**src/rtl/fir_pkg.sv**
```systemverilog
// rtl/fir_pkg.sv - shared 4-PAM code constants, slicer FSM states and helpers
package fir_pkg;

   localparam logic [2:0] PAM_P1 = 3'b001;
   localparam logic [2:0] PAM_P3 = 3'b011;
   localparam logic [2:0] PAM_M1 = 3'b111;
   localparam logic [2:0] PAM_M3 = 3'b101;

   // Centre tap 500 with a +/-2 symbol swing
   localparam int NOM_THRESH = 1000;

   typedef enum logic [1:0] {
      IDLE = 2'd0,
      ACQ  = 2'd1,
      RUN  = 2'd2
   } slicer_state_t;

   function automatic logic [1:0] pam_idx(input logic [2:0] c);
      case (c)
         PAM_P3:  return 2'd0;
         PAM_P1:  return 2'd1;
         PAM_M1:  return 2'd2;
         default: return 2'd3;
      endcase
   endfunction

endpackage

```
**src/rtl/sym_fifo.sv**
```systemverilog
// rtl/sym_fifo.sv - synchronous first-word-fall-through FIFO with flush
module sym_fifo #(
   parameter int WIDTH = 3,
   parameter int DEPTH = 8
) (
   input  logic             i_clk,
   input  logic             i_rst_n,
   input  logic             i_clr,
   input  logic             i_push,
   input  logic [WIDTH-1:0] i_data,
   input  logic             i_pop,
   output logic [WIDTH-1:0] o_data,
   output logic             o_empty,
   output logic             o_full
);

   localparam int AW = $clog2(DEPTH);
   localparam logic [AW:0] FULL_CNT = (AW + 1)'(DEPTH);

   logic [WIDTH-1:0] r_mem [DEPTH];
   logic [AW-1:0]    r_wr_ptr;
   logic [AW-1:0]    r_rd_ptr;
   logic [AW:0]      r_count;
   logic [WIDTH-1:0] r_last;
   logic             w_pop;
   logic             w_wr;

   assign o_empty = (r_count == '0);
   assign o_full  = (r_count == FULL_CNT);
   assign w_pop   = i_pop & ~o_empty;
   // A pop in the same cycle frees the slot, so a push while full still lands
   assign w_wr    = i_push & (~o_full | w_pop);

   // Head falls through; when empty the last head seen is held
   assign o_data  = o_empty ? r_last : r_mem[r_rd_ptr];

   always_ff @(posedge i_clk or negedge i_rst_n) begin
      if (!i_rst_n) begin
         r_wr_ptr <= '0;
         r_rd_ptr <= '0;
         r_count  <= '0;
         r_last   <= '0;
      end else if (i_clr) begin
         r_wr_ptr <= '0;
         r_rd_ptr <= '0;
         r_count  <= '0;
         r_last   <= '0;
      end else begin
         if (w_wr)
            r_wr_ptr <= r_wr_ptr + AW'(1);
         if (w_pop)
            r_rd_ptr <= r_rd_ptr + AW'(1);
         if (w_wr && !w_pop)
            r_count <= r_count + (AW + 1)'(1);
         else if (w_pop && !w_wr)
            r_count <= r_count - (AW + 1)'(1);
         if (!o_empty)
            r_last <= r_mem[r_rd_ptr];
      end
   end

   always_ff @(posedge i_clk) begin
      if (w_wr && !i_clr)
         r_mem[r_wr_ptr] <= i_data;
   end

endmodule

```
**src/rtl/pam4_slicer_rx.sv**
```systemverilog
// rtl/pam4_slicer_rx.sv - 4-PAM decimating slicer with lock FSM and symbol FIFO (option SLICER_STATS_EN)
module pam4_slicer_rx
   import fir_pkg::*;
#(
   parameter int OSR         = 3,
   parameter int WARMUP_SYMS = 11,
   parameter int FIFO_DEPTH  = 8,
   parameter int TH_W        = 16
) (
   input  logic            iClk12M,
   input  logic            iRsn,
   input  logic            iEnSample600k,
   input  logic            iCoeffUpdateFlag,
   input  logic [15:0]     iFirOut,
   input  logic [1:0]      iPhaseSel,
   input  logic [TH_W-1:0] iThresh,
   input  logic            iRdEn,
   output logic [2:0]      oSymCode,
   output logic            oEmpty,
   output logic            oFull,
   output logic            oOverflow,
`ifdef SLICER_STATS_EN
   output logic            oLocked,
   output logic [15:0]     oCntP3,
   output logic [15:0]     oCntP1,
   output logic [15:0]     oCntM1,
   output logic [15:0]     oCntM3
`else
   output logic            oLocked
`endif
);

   localparam int               CMP_W   = TH_W + 1;
   localparam int               WU_W    = $clog2(WARMUP_SYMS + 1);
   localparam logic [1:0]       PH_LAST = 2'(OSR - 1);
   localparam logic [WU_W-1:0]  WU_LAST = WU_W'(WARMUP_SYMS - 1);

   slicer_state_t          r_state;
   slicer_state_t          w_state_nxt;
   logic [1:0]             r_phase;
   logic [WU_W-1:0]        r_warm;
   logic                   r_ovf;
   logic                   w_clr;
   logic                   w_sym_end;
   logic                   w_dec;
   logic                   w_empty;
   logic                   w_full;
   logic                   w_pop_ok;
   logic signed [CMP_W-1:0] w_v;
   logic signed [CMP_W-1:0] w_t;
   logic signed [CMP_W-1:0] w_nt;
   logic [2:0]             w_code;

   // IDLE and the cycle the flag is seen both act as a synchronous flush
   assign w_clr     = iCoeffUpdateFlag | (r_state == IDLE);
   assign w_sym_end = iEnSample600k & (r_phase == PH_LAST);

   always_ff @(posedge iClk12M or negedge iRsn) begin
      if (!iRsn)
         r_state <= IDLE;
      else
         r_state <= w_state_nxt;
   end

   always_comb begin
      w_state_nxt = r_state;
      if (iCoeffUpdateFlag)
         w_state_nxt = IDLE;
      else begin
         case (r_state)
            IDLE:    w_state_nxt = ACQ;
            ACQ:     if (w_sym_end && r_warm == WU_LAST) w_state_nxt = RUN;
            RUN:     w_state_nxt = RUN;
            default: w_state_nxt = IDLE;
         endcase
      end
   end

   always_comb begin
      oLocked = 1'b0;
      if (r_state == RUN)
         oLocked = 1'b1;
   end

   always_ff @(posedge iClk12M or negedge iRsn) begin
      if (!iRsn) begin
         r_phase <= '0;
         r_warm  <= '0;
      end else if (w_clr) begin
         r_phase <= '0;
         r_warm  <= '0;
      end else begin
         if (iEnSample600k)
            r_phase <= (r_phase == PH_LAST) ? 2'd0 : r_phase + 2'd1;
         if (r_state == ACQ && w_sym_end)
            r_warm <= r_warm + WU_W'(1);
      end
   end

   assign w_dec = (r_state == RUN) & ~iCoeffUpdateFlag & iEnSample600k & (r_phase == iPhaseSel);

   // One extra bit so that -T stays representable
   assign w_v  = {{(CMP_W - 16){iFirOut[15]}}, iFirOut};
   assign w_t  = {1'b0, iThresh};
   assign w_nt = -w_t;

   always_comb begin
      w_code = PAM_M3;
      if (w_v >= w_t)
         w_code = PAM_P3;
      else if (!w_v[CMP_W-1])
         w_code = PAM_P1;
      else if (w_v >= w_nt)
         w_code = PAM_M1;
   end

   assign w_pop_ok = iRdEn & ~w_empty;

   always_ff @(posedge iClk12M or negedge iRsn) begin
      if (!iRsn)
         r_ovf <= 1'b0;
      else if (w_clr)
         r_ovf <= 1'b0;
      else if (w_dec && w_full && !w_pop_ok)
         r_ovf <= 1'b1;
   end

   sym_fifo #(
      .WIDTH (3),
      .DEPTH (FIFO_DEPTH)
   ) u_fifo (
      .i_clk   (iClk12M),
      .i_rst_n (iRsn),
      .i_clr   (w_clr),
      .i_push  (w_dec),
      .i_data  (w_code),
      .i_pop   (iRdEn),
      .o_data  (oSymCode),
      .o_empty (w_empty),
      .o_full  (w_full)
   );

   assign oEmpty    = w_empty;
   assign oFull     = w_full;
   assign oOverflow = r_ovf;

`ifdef SLICER_STATS_EN
   logic [15:0] r_cnt [4];
   logic [1:0]  w_idx;

   assign w_idx = pam_idx(w_code);

   // Dropped decisions are still counted; counters stick at all-ones
   always_ff @(posedge iClk12M or negedge iRsn) begin
      if (!iRsn) begin
         for (int k = 0; k < 4; k++) r_cnt[k] <= '0;
      end else if (w_clr) begin
         for (int k = 0; k < 4; k++) r_cnt[k] <= '0;
      end else if (w_dec && r_cnt[w_idx] != 16'hFFFF) begin
         r_cnt[w_idx] <= r_cnt[w_idx] + 16'd1;
      end
   end

   assign oCntP3 = r_cnt[0];
   assign oCntP1 = r_cnt[1];
   assign oCntM1 = r_cnt[2];
   assign oCntM3 = r_cnt[3];
`endif

endmodule

```
**config.mk**
```make
export PLATFORM = ihp-sg13g2
export DESIGN_NAME = pam4_slicer_rx
export DESIGN_NICKNAME = d
export VERILOG_FILES = /design/src/rtl/fir_pkg.sv /design/src/rtl/sym_fifo.sv /design/src/rtl/pam4_slicer_rx.sv
export SDC_FILE = /design/constraint.sdc
export NUM_CORES = 1
export LEC_CHECK = 0
export ABC_AREA = 1
export BUFFER_PORTS_ARGS = -buffer_cell sg13g2_buf_2
export CELL_PAD_IN_SITES_DETAIL_PLACEMENT = 1
export CELL_PAD_IN_SITES_GLOBAL_PLACEMENT = 1
export CORE_ASPECT_RATIO = 0.8
export CORE_MARGIN = 25
export CORE_UTILIZATION = 35
export CTS_BUF_LIST = sg13g2_buf_4
export DETAILED_ROUTE_END_ITERATION = 10
export GPL_ROUTABILITY_DRIVEN = 0
export MAX_ROUTING_LAYER = Metal4
export PLACE_DENSITY = 0.72
export SLEW_MARGIN = 20
export SYNTH_ARGS = -nofsm -noshare
export SYNTH_HDL_FRONTEND = slang
export SYNTH_HIERARCHICAL = 1
export SYNTH_SLANG_ARGS = --single-unit
```
**constraint.sdc**
```tcl
create_clock -name iClk12M -period 2.15 [get_ports iClk12M]
set_input_delay 0 -clock iClk12M [delete_from_list [all_inputs] [get_ports iClk12M]]
set_output_delay 0 -clock iClk12M [all_outputs]
set_load 0.05 [all_outputs]
```
Yosys cells after proc, flatten, opt, wreduce, memory -nomap -nowiden

Memory sizes are Yosys's and may differ from the RTL's.
Cells that the tools add are included.
Widths: inputs -> output; s select.

$add $sub $neg: 7
$lt $le $gt $ge: 2
Equal/unequal tests: 7
Multiplexer cells: 25
Bitwise logic cells: 11
Reductions and logical operators: 18

Operators by type and width:

| cell                | number |
|---|---|
| $ge 16x17->1        | 2 |
| $mux 3              | 8 |
| $mux 4              | 5 |
| $neg 16->17         | 1 |
| $mux 2              | 6 |
| $reduce_bool 2->1   | 5 |
| $add 4x1->4 const B | 2 |
| $eq 4x4->1 const B  | 2 |
| $logic_and 1x1->1   | 7 |
| $add 3x1->3 const B | 2 |
| $and 1x1->1         | 6 |
| $pmux 2 s3          | 1 |
| $mux 1              | 5 |
| $eq 2x2->1 const B  | 2 |
| $logic_not 4->1     | 1 |
| $sub 4x1->4 const B | 1 |
| $logic_not 1->1     | 3 |
| $ne 3x3->1 const B  | 1 |
| $not 1->1           | 3 |
| $reduce_bool 3->1   | 1 |
| $add 2x1->2 const B | 1 |
| $eq 2x1->1 const B  | 1 |
| $eq 2x2->1          | 1 |
| $logic_not 2->1     | 1 |
| $or 1x1->1          | 2 |

Flip-flop bits (word level): 22
RAM bits: 24
Output and inout port bits: 7
Logic and storage cells: 79
Memories: 1

Memory list:

| name         | depth | width | rd ports | clocked after Yosys merged registers in | write ports | RTL line       | text |
|---|---|---|---|---|---|---|---|
| u_fifo.r_mem | 8     | 3     | 1        | 0                                       | 1           | sym_fifo.sv:20 | `logic [WIDTH-1:0] r_mem [DEPTH];` |

Logic depth before layout (Yosys ltp)

Gate-level depths: netlist of the first run.

Word-level depth: 10
Mapped depth: 22
Depth with buffers taken out: 22

Modules after synthesis

Netlist of the first run, hierarchy kept.

By module, submodules not included:

| module         | times used | cells an instance | area an instance (µm²) | seq. area each (µm²) |
|---|---|---|---|---|
| sym_fifo       | 1          | 221               | 3409.0                 | 1812.6 |
| pam4_slicer_rx | 1          | 207               | 2070.0                 | 440.9 |

Worst setup path after synthesis of the first run

No wires, ideal clock.

Kind: register to register
Start: register r_state[1]
End: memory u_fifo.r_mem[7][2]
Arrival: 1.719 ns
Required time: 2.028 ns
Setup slack: 0.310 ns
Cell stages (with the launch flop): 10
Path buffers: 0
Period minus slack after synthesis: 1.840 ns
Cell sequence: dfrbpq_1 -> inv_1 -> nor2_1 -> nand2_1 -> nor4_1 -> nand2_2 -> inv_2 -> nand3_1 -> nor3_2 -> mux2_1

Cells in the longest elaborated chain, start to end: 8

RTL lines:

| element                      | RTL line              | text |
|---|---|---|
| start: declaration           | pam4_slicer_rx.sv:38  | `slicer_state_t r_state;` |
| start signal: assignment     | pam4_slicer_rx.sv:62  | `r_state <= w_state_nxt;` |
| $eq 2x2->1                   | pam4_slicer_rx.sv:100 | `assign w_dec = (r_state == RUN) & ~iCoeffUpdateFlag & iEnSample600k & (r_phase == iPhaseSel);` |
| $and 1x1->1 (3 in series)    | pam4_slicer_rx.sv:100 |  |
| net w_dec                    | pam4_slicer_rx.sv:45  | `logic w_dec;` |
| $and 1x1->1                  | sym_fifo.sv:32        | `assign w_wr = i_push & (~o_full \| w_pop);` |
| $logic_and 1x1->1            | sym_fifo.sv:63        | `if (w_wr && !i_clr)` |
| $mux 1                       | sym_fifo.sv:63        |  |
| $mux 1 (not written as such) | sym_fifo.sv:64        | `r_mem[r_wr_ptr] <= i_data;` |
| end: declaration             | sym_fifo.sv:20        |  |

The timed path passes the listed nets, and every way through them passes these cells.

Worst setup path in the final report of the first run

Start: register r_state[1]
End: memory u_fifo.r_mem[2][1]

The elaborated chain is that of the path after synthesis.

==> out/results.tsv, run 1 <==
metric	value	unit
grt_setup_unrepaired	false	
peakVddDrop	3.000	mV
tns	0	ns
arrival	1.83	ns
diodes	0	
post-dp-hpwl	8.823	mm
cp-end-kind	flip-flop	
cp-start-kind	flip-flop	
nFillCells	1169	
numCtsBuffers	9	
tritoncts	built	
power.density	360.7	nW/um^2
pre_cts_slack	0.3628	ns
start_util	0.3591	
clk_pin_slew	0.04	ns
status	finished clean	
internal_power	1.609	mW
worstPathCellList	inv_1 > nor2_1 > nand2_1 > nor4_1 > nand2_2 > inv_2 > nand3_1 > nor3_2 > nand2_1 > o21ai_1	
ios	46	
synth_top_flop_cell	dfrbpq_1	
p_sw_frac	0.2954	
drtAntennaViolNets	0	
dr.pass1.iters	4	
slew_violations	0	
finalCoreUtilization	0.4150	
cp_common_cell	nand2_1	
fp-row-count	29	
grt_pass1_vias	3075	
ctsRootBufferMaster	buf_4	
drtIter0Drc	83	
port-buffer-count	45	
critPathSlowestCell	nor3_2	
fin_crit	1.718	ns
vias	2842	
track_usage	0.06875	
fmax	0.5820	GHz
synth_cell_type_count	27	
area_growth	15.56	%
die_y	161.9	um
slew_headroom	0.8879	
taps	0	
final_nets	561	
cts_buffer_depth	2	
antenna_found_initial	0	
die_area	30750	sq um
dieWidth	189.9	um
power	2.284	mW
cpPeakStageDelay	0.28	ns
cap_violations	0	
grt_overflow_total	0	
worst_slew_pin_slew	0.2812	ns
cp.buffers_inverters	2	
grt_pass1_wl	17.74	mm
avgSynthCellArea	12.80	sq um
synthCells	428	
gr-usage-metal2	0.1124	
htreeDepth	3	
hp-class	in2reg	
cp_top_family	simple AND/OR/NAND/NOR gates	
final-setup-viol-count	0	
top_usage_layer	Metal2	
drc	0	
p_leak	523.8	nW
p_switching	674.7	uW
finClkSkew	0.005732	ns
path_max_fanout	6	
grt_use_metal4	0	
netlist_area	5479	sq um
core_region_area	15260	sq um
routed_wl	10.99	mm
multi_input_area	2787	sq um
setup_ws	0.4317	ns
yosys_warnings	4	
groute.layer.metal3.usage	0.08802	
p_comb_frac	0.282	
period_share	0.7992	
p_clk_frac	0.152	
layout-drive-gt1-share	0.1475	
criticalPathCategory	reg2reg	
clock_latency	0.24	ns
ys_seq_area_frac	0.4113	
cts_sinks	46	
hold_viol	0	
grt_max_degree	9	
ys_ff_latch	46	
seq_area	2253	sq um
seq_power_share	0.566	
cp.required	2.26	ns
via_per_inst	5.444	
drv_fanout	0	
drt-wirelength-per-cell	21.06	um
==> cell families after synthesis <==
kind of cell    count (synthesis)  share of synthesized area
mux                             7                    0.02318
buf+inv                        77                    0.07749
flops                          46                     0.4113
other cells                     2                   0.002649
xor+xnor                       10                    0.02649
simple gates                  201                     0.3116
compound gates                 85                     0.1473
==> stage by stage <==
stage / hold WS [ns] / cell area, sq um / cells
floorplan: 0.08136 / 5697 / 458
global placement: 0.1653 / 6142 / 508
detailed placement: 0.1633 / 6142 / 508
CTS: 0.003171 / 6316 / 521
global route: 0.05047 / 6332 / 522
finish: 0.04499 / 6332 / 522
==> layout by cell type, fill, tap and decap left out, drive strengths merged, types with 6 or more instances in the layout <==
cell    synthesis  final
nand2          93     93
nand3          22     22
tiehi           2     32
nor3           21     21
nor2           45     45
a22oi          12     12
a21oi          33     33
xnor2           6      6
inv            76     78
o21ai          37     37
mux2            7      7
dfrbpq         46     46
buf             1     60
==> power groups by stage <==
stage / sequential [mW] / combinational [mW] / clock [mW]
after floorplan: 1.29 / 0.447 / 0
after global placement: 1.30 / 0.634 / 0
after detailed placement: 1.31 / 0.650 / 0
after CTS: 1.29 / 0.656 / 0.367
after global routing: 1.30 / 0.727 / 0.400
final: 1.29 / 0.644 / 0.348
==> flip-flops by register name, indices dropped and copies added (netlist names) <==
signal and cells:
r_warm 4, r_phase 2, u_fifo/r_last 3, oOverflow 1, u_fifo/r_mem 24, u_fifo/r_count 4, u_fifo/r_wr_ptr 3, r_state 2
u_fifo/r_rd_ptr 3
==> cell usage after synthesis (all sizes together) (2+ instances only) <==
master / instances / area [sq um]
a21oi: 33 / 299.4
a221oi: 2 / 29.03
a22oi: 12 / 130.2
and2: 2 / 18.14
dfrbpq: 46 / 2253
inv: 76 / 417.3
mux2: 7 / 127.0
nand2: 93 / 696.7
nand2b: 4 / 36.29
nand3: 22 / 199.6
nand3b: 3 / 38.10
nand4: 5 / 54.43
nor2: 45 / 348.4
nor2b: 2 / 18.14
nor3: 21 / 255.8
nor4: 3 / 32.66
o21ai: 37 / 335.7
tiehi: 2 / 14.52
xnor2: 6 / 87.09
xor2: 4 / 58.06
==> timing repair <==
item	in CTS	in global routing
resized for setup	0	0
setup buffers	0	0
hold endpoints to repair	3	1
hold buffers	2	1
==> worst reg2reg max path: cells and delay by family (launching register included) <==
kind,cells,stage delay [ns]
DFF,1,0.19
and+or+nand+nor,7,1.24
AOI/OAI and AO/OA,1,0.05
buffers and inverters,2,0.11
==> metal layers <==
layer	vias up	wire, um
Metal1	1586	-
Metal2	1244	5471
Metal3	12	5492
Metal4	0	29
Metal5	-	0
==> final timing paths <==
check | cells past startpoint | slack [ns] | end | start
worst min register to register | 2 | 0.30 | oOverflow | oOverflow
worst min-delay path | 4 | 0.04 | oOverflow | iRdEn
worst max register to register | 10 | 0.43 | u_fifo/r_mem[2][1] | r_state[1]
max in group asynchronous | 3 | 1.46 | u_fifo/r_wr_ptr[0] | iRsn
min in group asynchronous | 2 | 0.37 | r_warm[2] | iRsn
worst max-delay path | 10 | 0.43 | u_fifo/r_mem[2][1] | r_state[1]
==> final cells by class <==
class | count | area share
Multi-Input combinational cell | 303 | 0.4401
Clock buffer | 9 | 0.02063
Inverter | 76 | 0.06590
Sequential cell | 46 | 0.3559
Clock inverter | 2 | 0.001719
Tie cell | 32 | 0.03668
Timing Repair Buffer | 54 | 0.07908
Note: power is estimated with default switching activity, not from simulation.
==> run 2: changes to the inputs <==
- ABC_AREA: 1 -> 0
- PLACE_DENSITY: 0.72 -> 0.7
- clock period: 2.15 -> 1.7 ns (I/O delays scaled with it)
==> out/results.tsv, run 2 <==
metric	value	unit
status	finished clean	
clock_latency	0.23	ns
fmax	0.6438	GHz
cts_buffer_depth	2	
cp.required	1.82	ns
port-buffer-count	45	
peakVddDrop	2.663	mV
antenna_found_initial	0	
p_leak	584.4	nW
layout-drive-gt1-share	0.1409	
final_nets	543	
yosysTopAreaCellShare	0.3712	
hold_viol	0	
path_max_fanout	8	
ys_seq_area_frac	0.3712	
netlist_area	6071	sq um
vias	3027	
finalCoreUtilization	0.4155	
ios	46	
dieWidth	197.3	um
whs	0.04081	ns
core_region_area	16600	sq um
routed_wl	12.64	mm
worst_slew_pin_slew	0.4434	ns
synthCells	404	
tritoncts	built	
tns	0	ns
power.density	305.5	nW/um^2
mostFrequentLayoutCell	buf_2	
cap_violations	0	
synth.area.top_cells	dfrbpq_1, mux2_1, o21ai_1, nand2b_1, a21oi_1	
setup_ws	0.1468	ns
grt_pass1_vias	3438	
numCtsBuffers	9	
area_growth	13.63	%
dr.pass1.iters	4	
diodes	0	
yosys_warnings	4	
drtIter0Drc	168	
reg_top3	u_fifo/r_mem x24, r_warm x4, u_fifo/r_count x4	
fin_crit	1.553	ns
final-setup-viol-count	0	
die_y	167.8	um
hp-class	in2reg	
track_usage	0.07319	
drtAntennaViolNets	0	
via_per_inst	6.006	
grt_overflow_total	0	
start_util	0.3657	
arrival	1.67	ns
grt_setup_unrepaired	false	
cp-start-kind	flip-flop	
final_cell_mix	buf_2, dfrbpq_1, o21ai_1	
routed-wl-metal3	6.059	mm
synth_top_flop_cell	dfrbpq_1	
clk_pin_slew	0.04	ns
fp-row-count	30	
synth_cell_type_count	35	
grt_max_degree	9	
period_share	0.9137	
regMostFlops	u_fifo/r_mem	
slew_headroom	0.8232	
yosys.area.top_type	dfrbpq_1	
wl_metal4	120	um
cp-end-kind	flip-flop	
grt_pass1_wl	20.82	mm
wl_metal2	6.464	mm
htreeDepth	3	
ctsRootBufferMaster	buf_4	
cts_sinks	46	
finClkSkew	0.006561	ns
criticalPathCategory	reg2reg	
ys_top_cells_by_count	dfrbpq_1, o21ai_1, mux2_1, nor2_1, nand2b_1	
synth.most_common_cell	dfrbpq_1	
largest_register_ffs	24	
slew_violations	0	
drc	0	
drt-wirelength-per-cell	25.09	um
drv_fanout	0	
ys_ff_latch	46	
cts_setup_buffers	0	
post-dp-hpwl	10.24	mm
die_area	33100	sq um
avgSynthCellArea	15.03	sq um
pre_cts_slack	0.01111	ns
taps	0	
[run 2: where the power goes]
group          internal (mW)  switching (mW)
clock network          0.198           0.237
logic                 0.0898           0.120
registers               1.46         0.00163
[run 2: metal layers]
layer,track usage,share of wire,vias to the layer above
Metal1,-,-,1613
Metal2,0.1227,0.51,1392
Metal3,0.09121,0.48,22
Metal4,0.0005330,0.0095,0
Metal5,-,0,-
[run 2: cells by family (layout without fill, tap and decap cells)]
kind of cell           count (synthesis)  count (layout)  share of synthesized area
XOR/XNOR                              12              12                    0.02869
flip-flops                            46              46                     0.3712
AND/OR/NAND/NOR                      186             186                     0.2872
other                                  2              32                   0.002391
buffers and inverters                 37             107                    0.05141
AO/OA/AOI/OAI                         82              82                     0.1324
multiplexers                          39              39                     0.1267
[run 2: what timing repair did]
action	CTS	global route
hold endpoints to repair	7	0
resized for setup	0	2
endpoints found under the setup margin	0	4
hold buffers	3	0
[run 2: final cells by class]
cell class,instances,area [sq um]
Fill cell,1201,9703
Clock inverter,2,10.89
Tie cell,32,232.2
Clock buffer,9,130.6
Multi-Input combinational cell,319,3498
Sequential cell,46,2253
Inverter,22,119.8
Timing Repair Buffer,74,653.2
[run 2: critical path, cell delays in order, from the launching register on]
cell	delay (ns)
dfrbpq_1	0.22
inv_1	0.06
nor2_2	0.08
nand3_1	0.10
nor3_1	0.17
o21ai_1	0.08
buf_1	0.20
nor4_2	0.30
mux2_1	0.22
[run 2: final timing paths]
kind | depth (start not counted) | start | slack (ns) | to
max | 8 | r_state[1] | 0.15 | u_fifo/r_mem[1][2]
min | 4 | iRdEn | 0.04 | u_fifo/r_count[3]
max reg2reg | 8 | r_state[1] | 0.15 | u_fifo/r_mem[1][2]
min reg2reg | 2 | oOverflow | 0.29 | oOverflow
max in group asynchronous | 3 | iRsn | 1.05 | u_fifo/r_rd_ptr[2]
min in group asynchronous | 2 | iRsn | 0.38 | u_fifo/r_count[1]
[run 2: metrics by stage]
step | instance area (sq um) | power (mW) | std cells
2_1_floorplan | 6292 | 1.595 | 434
3_3_place_gp | 6702 | 1.682 | 490
3_5_place_dp | 6702 | 1.686 | 490
4_1_cts | 6893 | 2.119 | 504
5_1_grt | 6898 | 2.192 | 504
6_report | 6898 | 2.108 | 504
==> run 3: changes to the inputs <==
- RECOVER_POWER: default -> 100
==> out/results.tsv, run 3 (same netlist as run 2, synthesis figures left out) <==
metric	value	unit
status	finished clean	
hp-start	iRdEn	
ff2ff_path_depth	8	
fmax	0.6455	GHz
criticalPathCategory	reg2reg	
core_region_area	16600	sq um
antenna_found_initial	0	
cp-end-kind	flip-flop	
track_usage	0.07319	
numCtsBuffers	9	
grt_pass1_wl	20.82	mm
largest_register_ffs	24	
cap_violations	0	
grt_max_degree	9	
cp-start-kind	flip-flop	
drtAntennaViolNets	0	
grt_overflow_total	0	
slew_headroom	0.8252	
p_leak	584.1	nW
layout-drive-gt1-share	0.1230	
pre_cts_slack	0.01111	ns
period_share	0.9113	
port-buffer-count	45	
dieWidth	197.3	um
mostFrequentLayoutCell	dfrbpq_1	
grt_pass1_vias	3438	
tritoncts	built	
drt-wirelength-per-cell	25.07	um
hold_depth	4	
drtIter0Drc	170	
path_max_fanout	8	
diodes	0	
fp-row-count	30	
multi_input_area	3498	sq um
vias	3018	
final-setup-viol-count	0	
drv_fanout	0	
die_y	167.8	um
reg_top3	u_fifo/r_mem x24, r_warm x4, u_fifo/r_count x4	
clk_pin_slew	0.04	ns
clock_latency	0.23	ns
nFillCells	1206	
start_util	0.3657	
design_area	6882	sq um
final_cell_mix	dfrbpq_1, buf_2, o21ai_1	
reg2reg_slack	0.15	ns
slew_violations	0	
die_area	33100	sq um
cp.required	1.82	ns
seq_area	2253	sq um
hold_viol	0	
routed_wl	12.64	mm
r2r-end	u_fifo/r_mem[1][1]	
htreeDepth	3	
ios	46	
cts_sinks	46	
cts_buffer_depth	2	
power.density	306.0	nW/um^2
post-dp-hpwl	10.24	mm
r2r-start	r_state[1]	
power	2.106	mW
area_growth	13.36	%
setup_ws	0.1507	ns
arrival	1.66	ns
taps	0	
cts_setup_buffers	0	
regMostFlops	u_fifo/r_mem	
placed_area	6702	sq um
worst_slew_pin_slew	0.4382	ns
hp-class	in2reg	
grt_setup_unrepaired	false	
via_per_inst	5.988	
tns	0	ns
finClkSkew	0.006562	ns
drc	0	
peakVddDrop	3.062	mV
hold_path_end	u_fifo/r_count[3]	
ctsRootBufferMaster	buf_4	
dr.pass1.iters	4	
final_nets	543	
fin_crit	1.549	ns
-- run 3: changes by cell type in the layout (fill, tap and decap cells not counted) --
cell,previous run,this run
buf_1,22,31
buf_2,49,40
-- run 3: area by class of cell --
type,instances,area share
inverters,22,0.01740
tie cells,32,0.03375
clock inverters,2,0.001582
repair buffers,74,0.09254
multi-input cells,319,0.5083
clock buffers,9,0.01898
flip-flops and latches,46,0.3274
-- run 3: routing by layer --
metal / global-route usage / vias up / wire length, um
Metal1: - / 1613 / -
Metal2: 0.1227 / 1381 / 6474
Metal3: 0.09121 / 24 / 6038
Metal4: 0.0005330 / 0 / 122
Metal5: - / - / 0
-- run 3: worst max-delay path: stages (launching register included) --
cell and delay (ns):
dfrbpq_1 0.22, inv_1 0.06, nor2_2 0.08, nand3_1 0.10
nor3_1 0.17, o21ai_1 0.08, buf_1 0.20, nor4_2 0.30
mux2_1 0.22
-- run 3: repair_timing --
action / CTS / global route
endpoints found under the setup margin: 0 / 4
resized for setup: 0 / 2
hold endpoints to repair: 7 / 0
hold buffers: 3 / 0
-- run 3: through the flow --
stage / utilization / hold slack [ns] / instances
after global routing: 0.4145 / 0.03158 / 504
after detailed placement: 0.4037 / 0.1433 / 490
after CTS: 0.4152 / 0.02643 / 504
final: 0.4145 / 0.04281 / 504
after floorplan: - / 0.05585 / 434
after global placement: 0.4037 / 0.1358 / 490
-- run 3: power breakdown --
group          internal [mW]  total, mW  switching (mW)
Sequential              1.46       1.46         0.00160
Clock                  0.198      0.436           0.237
Combinational         0.0885      0.208           0.120
-- run 3: worst max path at each step --
stage / startpoint / end / depth (start not counted)
2_1_floorplan: iThresh[0] / u_fifo/r_mem[1][1] / 11
3_3_place_gp: iThresh[0] / u_fifo/r_mem[7][1] / 12
3_5_place_dp: iThresh[0] / u_fifo/r_mem[7][1] / 12
4_1_cts: r_state[1] / u_fifo/r_mem[0][2] / 9
5_1_grt: r_state[1] / u_fifo/r_mem[1][1] / 8
6_report: r_state[1] / u_fifo/r_mem[1][1] / 8
